===== config.mk =====
export PLATFORM = asap7
export DESIGN_NAME = l1_distance_accum
export DESIGN_NICKNAME = d
export VERILOG_FILES = /design/src/rtl/l1_distance_accum.sv
export SDC_FILE = /design/constraint.sdc
export NUM_CORES = 1
export LEC_CHECK = 0
export BUFFER_PORTS_ARGS = -buffer_cell BUFx2_ASAP7_75t_R
export CAP_MARGIN = 5
export CORE_UTILIZATION = 55
export CORNER = WC
export DETAILED_ROUTE_END_ITERATION = 8
export PLACE_DENSITY_LB_ADDON = 0.12
export SLEW_MARGIN = 20
export SYNTH_ARGS = -nofsm -noshare
export SYNTH_HDL_FRONTEND = slang
export SYNTH_SLANG_ARGS = --single-unit

===== constraint.sdc =====
# times in ps, capacitances in fF
create_clock -name clk -period 1140 [get_ports clk]
set_input_delay 114 -clock clk [delete_from_list [all_inputs] [get_ports clk]]
set_output_delay 114 -clock clk [all_outputs]
set_load 2 [all_outputs]

===== src/rtl/l1_distance_accum.sv =====
// Streams DIMS (point, centroid) pairs, accumulates |a - b| into an L1 distance
// and presents it on a valid/ready port. Define SIGNED_EN for two's-complement operands.
`timescale 1ns/1ps
module l1_distance_accum #(
    parameter int WIDTH = 16,
    parameter int DIMS  = 4,
    parameter int ACC_W = WIDTH + $clog2(DIMS)
) (
    input  logic             clk,
    input  logic             rst_n,
    input  logic             clear,
    input  logic             in_valid,
    output logic             in_ready,
    input  logic [WIDTH-1:0] in_a,
    input  logic [WIDTH-1:0] in_b,
    output logic             out_valid,
    input  logic             out_ready,
    output logic [ACC_W-1:0] out_dist,
    output logic             busy
);
    localparam int IDX_W = (DIMS > 1) ? $clog2(DIMS) : 1;
    localparam logic [IDX_W-1:0] IDX_LAST = IDX_W'(DIMS - 1);

    typedef enum logic {ACC = 1'b0, HOLD = 1'b1} state_e;

    state_e           state_q, state_d;
    logic [ACC_W-1:0] acc_q, acc_d;
    logic [ACC_W-1:0] dist_q, dist_d;
    logic [IDX_W-1:0] idx_q, idx_d;
    logic [WIDTH:0]   a_ext, b_ext, diff;
    logic [WIDTH-1:0] abs_val;
    logic [ACC_W-1:0] sum;
    logic             accept, last;

`ifdef SIGNED_EN
    assign a_ext = {in_a[WIDTH-1], in_a};
    assign b_ext = {in_b[WIDTH-1], in_b};
`else
    assign a_ext = {1'b0, in_a};
    assign b_ext = {1'b0, in_b};
`endif

    // |diff| never exceeds 2^WIDTH-1, so truncating the negation is exact
    assign diff    = a_ext - b_ext;
    assign abs_val = diff[WIDTH] ? WIDTH'(-diff) : WIDTH'(diff);
    assign sum     = acc_q + ACC_W'(abs_val);
    assign accept  = in_valid && (state_q == ACC);
    assign last    = (idx_q == IDX_LAST);

    always_ff @(posedge clk or negedge rst_n) begin
        if (!rst_n) begin
            state_q <= ACC;
            acc_q   <= '0;
            idx_q   <= '0;
            dist_q  <= '0;
        end else begin
            state_q <= state_d;
            acc_q   <= acc_d;
            idx_q   <= idx_d;
            dist_q  <= dist_d;
        end
    end

    // clear outranks both a final accept and the output handshake
    always_comb begin
        state_d = state_q;
        if (clear) begin
            state_d = ACC;
        end else if (state_q == ACC) begin
            if (accept && last) state_d = HOLD;
        end else if (out_ready) begin
            state_d = ACC;
        end
    end

    always_comb begin
        acc_d  = acc_q;
        idx_d  = idx_q;
        dist_d = dist_q;
        if (clear) begin
            acc_d = '0;
            idx_d = '0;
        end else if (accept) begin
            if (last) begin
                dist_d = sum;
                acc_d  = '0;
                idx_d  = '0;
            end else begin
                acc_d = sum;
                idx_d = idx_q + 1'b1;
            end
        end
    end

    always_comb begin
        in_ready  = (state_q == ACC);
        out_valid = (state_q == HOLD);
        busy      = (state_q == HOLD) || (idx_q != '0);
    end

    assign out_dist = dist_q;

endmodule

==> impl_results.md, run 1 <==
- CTS resizes: 0
- Die footprint: 180 um2
- Stages on worst setup path: 25
- Final WL: 1330 um
- Vias in the first global route: 5046
- Clock skew: 4.00 ps
- Capturing point of the worst reg2reg path: out_dist[13]$_DFFE_PN0P_
- Ratio of total power to cell area: 3140 nW/um2
- Reg-to-reg slack, setup: 357 ps
- Hold buffer count at cts: 0
- Least-Margin Pin Slew: 204 ps
- CP Launch Point: in_a[0]
- Worst EP arrival: 1119 ps
- Num ports: 58
- R2r worst-path depth: 15
- FF+latch count, synth: 39
- Count of different cell masters after synthesis: 44
- Synth Flop Type: DFFASRHQNx1
- Critical Path RT: 1193 ps
- Starting Density: 57.1%
- Crit-path max cell delay: 64 ps
- Leading cell type by number of instances after synthesis: INVx1
- Post-placement cell count: 727
- Seq/Total Area, Yosys: 20.6%
- RSZ-0062 raised after global routing: no
- Wire per inst: 1.81 um
- Critical path destination: out_dist[13]$_DFFE_PN0P_
- DRC violations left: 0
- Worst-skew pair later-pin latency: 80 ps
- Worst vdd ir: 0.00127 V
- Pin count of the biggest net entering global routing: 22
- Routed vias/inst: 7.33
- Leak: 794 nW
- Die width: 13.4 um
- Worst Hold Class: in2async
- Synth warnings: 1
- Root buf cell: BUFx4
- Max Root-Sink Buffers: 2
- Setup_tns: 0 ps
- Worst-path clk slew: 32 ps
- Final min period: 1066 ps
- Detailed Routing Iterations Pass 1: 4
- RePlAce Congestion: 0.546
- Share of layout cells above drive strength 1: 43.3%
- Normalized max-slew margin: 36.2%
- Area leader, netlist: DFFASRHQNx1
- Crit path max-delay family: compound AO/OA/AOI/OAI gates
- Via count: 5391
- Crit-path slowest cell: OR4x1
- Synth top area share: 20.6%
- NumNets Final: 692
- Outcome: completed
- Num CTS Buffers: 5
- Total track usage: 9.01%
- Grt ovf: 0
- Cell area after synthesis: 71.7 um2
- Seq. cell area: 14.8 um2
- Post-route ant nets: 0
- Post-layout util: 64.3%
- Die H: 13.4 um
- Synth top cells by count: INVx1 (61), XNOR2x2 (53), AND2x2 (43)
- Antenna cells: 0
- CP startpoint kind: input pin
- First-pass GRT wire length: 2200 um
- Syn_area_per_cell: 0.129 um2
- Core area: 126 um2
- FFs w/ async S/R, synth: 100%
- TritonCTS sink count: 39
- Max cap viols: 0
- # rows: 41
- Footprint of the multi-input gates: 52.8 um2
- Worst-path fanout max: 3
- Post-CTS setup buffers: 0
- Initial drt markers: 116
- Port Buffer Count: 57
- CP bufs+invs: 4
- FMAX: 938 MHz
- Post-synthesis to final-layout area growth: 12.6%
- Htree depth: 2
- Cells after synthesis: 557
- PnR Total Power: 0.254 mW
- Dpl hpwl: 1100 um
- Fin crit share: 93.5%
- Slew Limit Fails: 0
- Worst reg2reg path startpoint: acc_q[0]$_DFFE_PN0P_
- Ranking of synthesized cells by area: DFFASRHQNx1 (21%), XNOR2x2 (12%), AND2x2 (5.2%), OA21x2 (4.4%), NAND2x1 (4.3%)
- Final Hold Viols: 0
- Critical path class: in2reg
- CP most frequent cell: OA21x2
- Filler Cell Count: 724
- Final std cells w/o fill: 735
- Crit path capture type: flop
- # setup viols final: 0
- CTS tree: built
cells in the final DEF, fill, tap and decap left out, types with 3 or more instances in the layout:
master / instances
OR3x1: 24
XNOR2x1: 7
AOI211x1: 5
OR4x1: 11
AOI22x1: 3
TIEHIx1: 39
NAND3x1: 4
OA21x2: 31
AO31x2: 12
NOR3x1: 7
AO211x2: 3
AND3x1: 17
NAND2x1: 35
FAx1: 3
AND2x4: 3
BUFx2: 67
OAI21x1: 12
AO221x1: 7
AOI21x1: 9
OA211x2: 13
AO22x1: 6
OA31x2: 5
AND2x2: 42
NOR2x1: 16
MAJx2: 10
BUFx4: 5
INVx1: 60
AO32x1: 8
OAI22x1: 12
AO21x1: 34
XOR2x2: 12
OR2x2: 13
DFFASRHQNx1: 39
AND4x1: 9
XNOR2x2: 53
routing by layer:
layer,up-vias,track usage (%),routed length [um],share of wire (%)
M7,-,0,0,0
M1,2096,-,-,-
M2,2969,20.4,496,37
M6,0,0,0,0
M5,0,2.59,55,4.1
M3,274,19.1,686,52
M4,52,1.73,93,7.0
layout make-up:
class | instances | share of cell area (%)
multi-input combinational | 436 | 65.4
sequential | 39 | 18.3
inverter | 62 | 3.56
timing repair buffer | 69 | 6.50
tap | 82 | 2.96
clock buffer | 8 | 1.16
tie | 39 | 2.11
metrics by stage:
step	instance area (um2)	hold WS [ps]	setup slack, ps
after floorplan	73.7	81.1	-33.4
after global placement	79.4	84.5	-1.78
after detailed placement	79.8	85.1	-13.0
after CTS	80.7	33.9	73.9
after global routing	80.7	32.4	44.3
final	80.7	34.2	74.0
kinds of logic after synthesis:
logic type                 share of synthesized area, %
other                                            0.0610
buffers and inverters                              5.79
and+or+nand+nor                                    24.6
AOI/OAI and AO/OA                                  30.0
adders and majority gates                          2.68
xor gates and xnor gates                           16.2
DFF                                                20.6
report_power, final:
part           switching (mW)  internal, mW  leakage [nW]
combinational          0.0834        0.0915           695
clock                  0.0101        0.0115          15.8
sequential             0.0122        0.0443          82.6
state kept, by name, summed over array words and instances (netlist names):
| register | cells |
|---|---|
| out_valid | 1 |
| out_dist | 18 |
| acc_q | 18 |
| idx_q | 2 |
worst reg2reg max path, stage delays in order (launching register included):
cell,delay [ps]
DFFASRHQNx1,119
NOR2x1,45
FAx1,54
INVx1,47
FAx1,44
BUFx2,48
OAI22x1,19
AO22x1,45
AOI211x1,33
OR4x1,64
OA21x2,31
OA21x2,40
OA22x2,47
OA21x2,46
XNOR2x2,45
OA21x2,30
how the worst min path moves through the flow:
stage | startpoint | slack (ps) | endpoint | depth (start not counted)
final | rst_n | 34 | out_dist[1]$_DFFE_PN0P_ | 1
after global routing | rst_n | 32 | acc_q[1]$_DFFE_PN0P_ | 1
after CTS | rst_n | 34 | out_dist[2]$_DFFE_PN0P_ | 1
after detailed placement | acc_q[1]$_DFFE_PN0P_ | 85 | acc_q[1]$_DFFE_PN0P_ | 1
after global placement | acc_q[1]$_DFFE_PN0P_ | 85 | acc_q[1]$_DFFE_PN0P_ | 1
after floorplan | acc_q[1]$_DFFE_PN0P_ | 81 | acc_q[1]$_DFFE_PN0P_ | 1
No activity file was read; power rests on OpenSTA's default activity.
==> run 2: changes to the inputs <==
- CORE_UTILIZATION: 55 -> 60
- HOLD_SLACK_MARGIN: not set -> 6.0
- SKIP_CTS_REPAIR_TIMING: not set -> 1
- clock period: 1140 -> 1307 ps (I/O delays scaled with it)
==> run 2 against run 1 <==
Critical path depth unchanged. Total power is 13% lower. Worst hold slack improved by 14 ps. Wire length decreased by 5.8%. Via count decreased by 2.3%. Register-to-register slack better by 140 ps. Die area down 7.1%. First-iteration DRC count shrank 59%.
==> impl_results.md, run 2 (synthesis gave the netlist of run 1 again) <==
- Final std cells w/o fill: 726 (-1.2%)
- RePlAce Congestion: 0.524 (-4.0%)
- Htree depth: 2 (unchanged)
- Leak: 775 nW (-2.4%)
- DRC violations left: 0 (unchanged)
- Clock skew: 5.18 ps (+1.18 ps)
- TritonCTS sink count: 39 (unchanged)
- FMAX: 855 MHz
- Normalized max-slew margin: 39.1% (+2.9 points)
- Sw Share: 41.4% (-0.22 points)
- Worst Hold Class: in2async
- Post-synthesis to final-layout area growth: 11.2%
- Starting Density: 61.2% (+4.1 points)
- Total track usage: 9.31% (+0.30 points)
- Outcome: completed
- Ratio of total power to cell area: 2750 nW/um2 (-12%)
- Num CTS Buffers: 5 (unchanged)
- Share of layout cells above drive strength 1: 42.6% (-0.77 points)
- Grt ovf: 0 (unchanged)
- M3 WL: 648 um (-5.5%)
- Internal power: 0.128 mW (-13%)
- Clock Power Share: 8.4% (about the same)
- # rows: 40 (-2.4%)
- Initial drt markers: 48 (-59%)
- Root buf cell: BUFx4
- Wire length on M4: 88 um (-5.4%)
- Pin count of the biggest net entering global routing: 30 (+36%)
- Worst EP arrival: 1221 ps (+102 ps)
- Fin crit share: 89.5%
- Post-placement cell count: 718 (-1.2%)
- # setup viols final: 0 (unchanged)
- Uppermost routed layer: M5
- Worst-path clk slew: 33 ps (about the same)
- Vias in the first global route: 4921 (-2.5%)
- Worst-skew pair later-pin latency: 79 ps (about the same)
- Crit path capture type: flop
- Final Hold Viols: 0 (unchanged)
- Critical Path RT: 1358 ps (+165 ps)
- Wire per inst: 1.73 um (-4.6%)
- Max Root-Sink Buffers: 2 (unchanged)
- Worst vdd ir: 0.00186 V (+46%)
- Core area: 117 um2 (-6.6%)
- CTS tree: built
- NumNets Final: 685 (-1.0%)
- Slew Limit Fails: 0 (unchanged)
- Commonest non-fill, non-tap cell in the layout: BUFx2
- Num ports: 58 (unchanged)
- Least-Margin Pin Slew: 195 ps (-9.30 ps)
- Port Buffer Count: 57 (unchanged)
- Die footprint: 167 um2 (-7.1%)
- RSZ-0062 raised after global routing: no
- Die width: 12.9 um (-3.6%)
- Psw: 0.0909 mW (-14%)
- Final WL: 1250 um (-5.8%)
- Antenna cells: 0 (unchanged)
- Seq pwr share: 22.7% (+0.4 points)
- Via count: 5265 (-2.3%)
- Die H: 12.9 um (-3.6%)
- Routed vias/inst: 7.25 (-1.1%)
- CP startpoint kind: input pin
- Comb power frac: 69.0% (-0.2 points)
- Max cap viols: 0 (unchanged)
- Wire length on M2: 491 um (-1.0%)
- Final min period: 1170 ps
- Dpl hpwl: 1070 um (-2.6%)
- Critical path class: in2reg
- Setup_tns: 0 ps (unchanged)
- Worst-path fanout max: 4 (+1)
- Post-route ant nets: 0 (unchanged)
- Most frequent cells in the layout: BUFx2 (63), INVx1 (61), XNOR2x2 (53), AND2x2 (43)
- Detailed Routing Iterations Pass 1: 4 (unchanged)
- First-pass GRT wire length: 2140 um (-2.8%)
[run 2: cell type report]
type | instances | area, um2
fill | 654 | 37.5
tie | 39 | 1.71
multi-input combinational | 436 | 52.7
sequential | 39 | 14.8
clock buffer | 8 | 0.933
timing repair buffer | 62 | 4.52
inverter | 62 | 2.73
tap | 80 | 2.33
[run 2: worst max-delay path: stages]
cell      delay (ps)
BUFx2             30
INVx1             25
AND2x2            39
FAx1              57
OR2x2             53
AO221x1           50
AND3x2            55
OA31x2            50
OR3x1             31
OR2x2             31
XNOR2x2           57
FAx1              59
INVx1             46
FAx1              85
INVx1             37
AND2x2            39
AO32x1            50
AOI211x1          31
OR4x1             33
OA21x2            34
OA21x2            36
OA22x2            43
XNOR2x2           61
NAND2x1           19
OA21x2            38
[run 2: worst paths after layout]
path | startpoint | end | slack, ps | cells after the start
setup reg to reg | acc_q[0]$_DFFE_PN0P_ | out_dist[11]$_DFFE_PN0P_ | 500 | 15
min in group clk | out_ready | out_valid$_DFF_PN0_ | 77 | 3
setup / recovery | in_a[0] | out_dist[11]$_DFFE_PN0P_ | 137 | 25
hold reg to reg | acc_q[1]$_DFFE_PN0P_ | acc_q[1]$_DFFE_PN0P_ | 87 | 1
hold / removal | rst_n | out_dist[4]$_DFFE_PN0P_ | 49 | 1
max in group asynchronous | rst_n | out_dist[12]$_DFFE_PN0P_ | 1112 | 2
[run 2: layer usage]
metal | up-vias | GRT usage, %
M1 | 2086 | -
M2 | 2907 | 21.6
M3 | 244 | 20.1
M4 | 28 | 1.42
M5 | 0 | 1.96
M6 | 0 | 0
M7 | - | 0
[run 2: power groups by stage]
stage / Sequential, mW / Combinational [mW] / Clock, mW
2_1_floorplan: 0.0462 / 0.137 / 0
3_3_place_gp: 0.0500 / 0.149 / 0
3_5_place_dp: 0.0500 / 0.152 / 0
4_1_cts: 0.0497 / 0.152 / 0.0186
5_1_grt: 0.0507 / 0.159 / 0.0195
6_report: 0.0497 / 0.151 / 0.0184
[run 2: through the flow]
stage | util [%] | cell area, um2 | worst slack (ps) | hold WS (ps) | total power, mW
final | 68.0 | 79.7 | 137 | 48.5 | 0.219
after global routing | 68.0 | 79.7 | 96.0 | 46.2 | 0.229
after CTS | 68.0 | 79.7 | 134 | 47.4 | 0.220
after detailed placement | 67.2 | 78.8 | 47.6 | 85.6 | 0.202
after global placement | 67.2 | 78.8 | 82.3 | 87.2 | 0.199
after floorplan | - | 73.4 | 72.6 | 81.1 | 0.183
==> run 3: changes to the inputs <==
- clock period: 1307 -> 1285 ps (I/O delays scaled with it)
==> run 3 against run 2 <==
Register-to-register slack got worse by 14 ps. Combinational power barely moved. Clock-buffer cell count did not move. Cell count did not move. Highest routed layer unchanged. Wire length fell by 0.48%. Critical endpoint unchanged. Critical path depth did not move. Worst setup slack got worse by 12 ps.
==> impl_results.md, run 3 (synthesis gave the netlist of run 1 again) <==
- Outcome: completed
- WHS: 44.7 ps (-3.85 ps)
- Least-Margin Pin Slew: 200 ps (+5.36 ps)
- Core area: 117 um2 (unchanged)
- DRC violations left: 0 (unchanged)
- Worst reg2reg path startpoint: acc_q[0]$_DFFE_PN0P_
- RePlAce Congestion: 0.524 (+0.15%)
- Vias in the first global route: 4747 (-3.5%)
- Most frequent cells in the layout: BUFx2 (64), INVx1 (61), XNOR2x2 (53), AND2x2 (43)
- Grt ovf: 0 (unchanged)
- Internal power: 0.129 mW (+0.97%)
- NumNets Final: 685 (unchanged)
- Worst EP arrival: 1212 ps (-9 ps)
- Via count: 5160 (-2.0%)
- Port Buffer Count: 57 (unchanged)
- Placed cell area: 78.8 um2 (unchanged)
- Final min period: 1160 ps
- Post-route ant nets: 0 (unchanged)
- Die width: 12.9 um (unchanged)
- Slew Limit Fails: 0 (unchanged)
- Dpl hpwl: 1060 um (-1.3%)
- Pin count of the biggest net entering global routing: 30 (unchanged)
- Htree depth: 2 (unchanged)
- Die footprint: 167 um2 (unchanged)
- Wire per inst: 1.72 um (-0.48%)
- Final WL: 1250 um (-0.48%)
- Leak: 774 nW (-0.18%)
- Root buf cell: BUFx4
- Clock skew: 4.86 ps (-0.320 ps)
- Worst-skew pair later-pin latency: 80 ps (about the same)
- Wire length on M2: 498 um (+1.4%)
- FMAX: 862 MHz
- Post-synthesis to final-layout area growth: 11.1% (about the same)
- Die H: 12.9 um (unchanged)
- First-pass GRT wire length: 2090 um (-2.0%)
- Post-placement cell count: 718 (unchanged)
- Commonest non-fill, non-tap cell in the layout: BUFx2
- Worst vdd ir: 0.00169 V (-9.4%)
- Max cap viols: 0 (unchanged)
- Sw Share: 41.6% (+0.15 points)
- Normalized max-slew margin: 37.4% (-1.7 points)
- Ratio of total power to cell area: 2790 nW/um2 (+1.3%)
- CP startpoint kind: input pin
- Worst-path clk slew: 34 ps (about the same)
- Num CTS Buffers: 5 (unchanged)
- Post-Layout Inst Area: 79.7 um2 (about the same)
- Share of layout cells above drive strength 1: 42.6% (unchanged)
- Uppermost routed layer: M5
- Critical path class: in2reg
- Clock Power Share: 8.0% (-0.4 points)
- Wire length on M4: 88 um (unchanged)
- RSZ-0062 raised after global routing: no
- Critical Path RT: 1337 ps (-21 ps)
- M3 WL: 638 um (-1.5%)
- Worst Hold Class: in2async
- Starting Density: 61.2% (unchanged)
- Routed vias/inst: 7.11 (-2.0%)
- Max Root-Sink Buffers: 2 (unchanged)
- Initial drt markers: 84 (+75%)
- Setup_tns: 0 ps (unchanged)
- Crit path capture type: flop
- TritonCTS sink count: 39 (unchanged)
- Worst-path fanout max: 4 (unchanged)
- Psw: 0.0924 mW (+1.6%)
- CP Launch Point: in_a[0]
- Detailed Routing Iterations Pass 1: 3 (-1)
- # setup viols final: 0 (unchanged)
- Seq pwr share: 22.7% (about the same)
- Antenna cells: 0 (unchanged)
- Num ports: 58 (unchanged)
- Final Hold Viols: 0 (unchanged)
- CTS tree: built
- Final std cells w/o fill: 726 (unchanged)
- Post-layout util: 68.0% (about the same)
- Fin crit share: 90.3%
- # rows: 40 (unchanged)
- Comb power frac: 69.2% (+0.2 points)
- Total track usage: 9.17% (-0.14 points)
run 3: area by class of cell:
type	instances	area, um2
clock buffer	8	0.860
fill	647	37.6
inverter	62	2.73
multi-input combinational	436	52.7
sequential	39	14.8
tap	80	2.33
tie	39	1.71
timing repair buffer	62	4.52
run 3: critical path, stage by stage:
cell and delay [ps]:
BUFx2 30, INVx1 25, AND2x2 39, FAx1 58
OR2x2 53, AO221x1 51, AND3x2 56, OA31x2 51
OR3x1 31, OR2x2 31, XNOR2x2 57, FAx1 59
INVx1 44, FAx1 83, INVx1 35, AND2x2 38
AO32x1 49, AOI211x1 29, OR4x1 32, OA21x2 35
OA21x2 36, OA22x2 43, XNOR2x2 61, NAND2x1 17
OA21x2 37
run 3: power groups by stage:
stage	logic, mW	registers, mW	clock network, mW
after detailed placement	0.154	0.0509	0
after global placement	0.152	0.0508	0
after floorplan	0.139	0.0470	0
final	0.154	0.0505	0.0179
after global routing	0.161	0.0514	0.0189
after CTS	0.154	0.0505	0.0181
run 3: worst paths after layout:
check,end,slack (ps),depth (start not counted)
worst min-delay path,out_dist[2]$_DFFE_PN0P_,45,1
worst max-delay path,out_dist[11]$_DFFE_PN0P_,125,25
max in group asynchronous,out_dist[14]$_DFFE_PN0P_,1093,2
worst max register to register,out_dist[11]$_DFFE_PN0P_,486,15
min in group clk,out_valid$_DFF_PN0_,74,3
worst min register to register,acc_q[1]$_DFFE_PN0P_,88,1
run 3: metrics by stage:
step / setup WS, ps / power [mW]
floorplan: 52.8 / 0.186
global placement: 62.7 / 0.203
detailed placement: 34.3 / 0.205
CTS: 124 / 0.223
global route: 87.8 / 0.232
finish: 125 / 0.222
run 3: per-layer routing:
metal / vias to the layer above / GRT usage (%)
M1: 2086 / -
M2: 2812 / 21.6
M3: 236 / 19.4
M4: 26 / 1.47
M5: 0 / 2.01
M6: 0 / 0
M7: - / 0
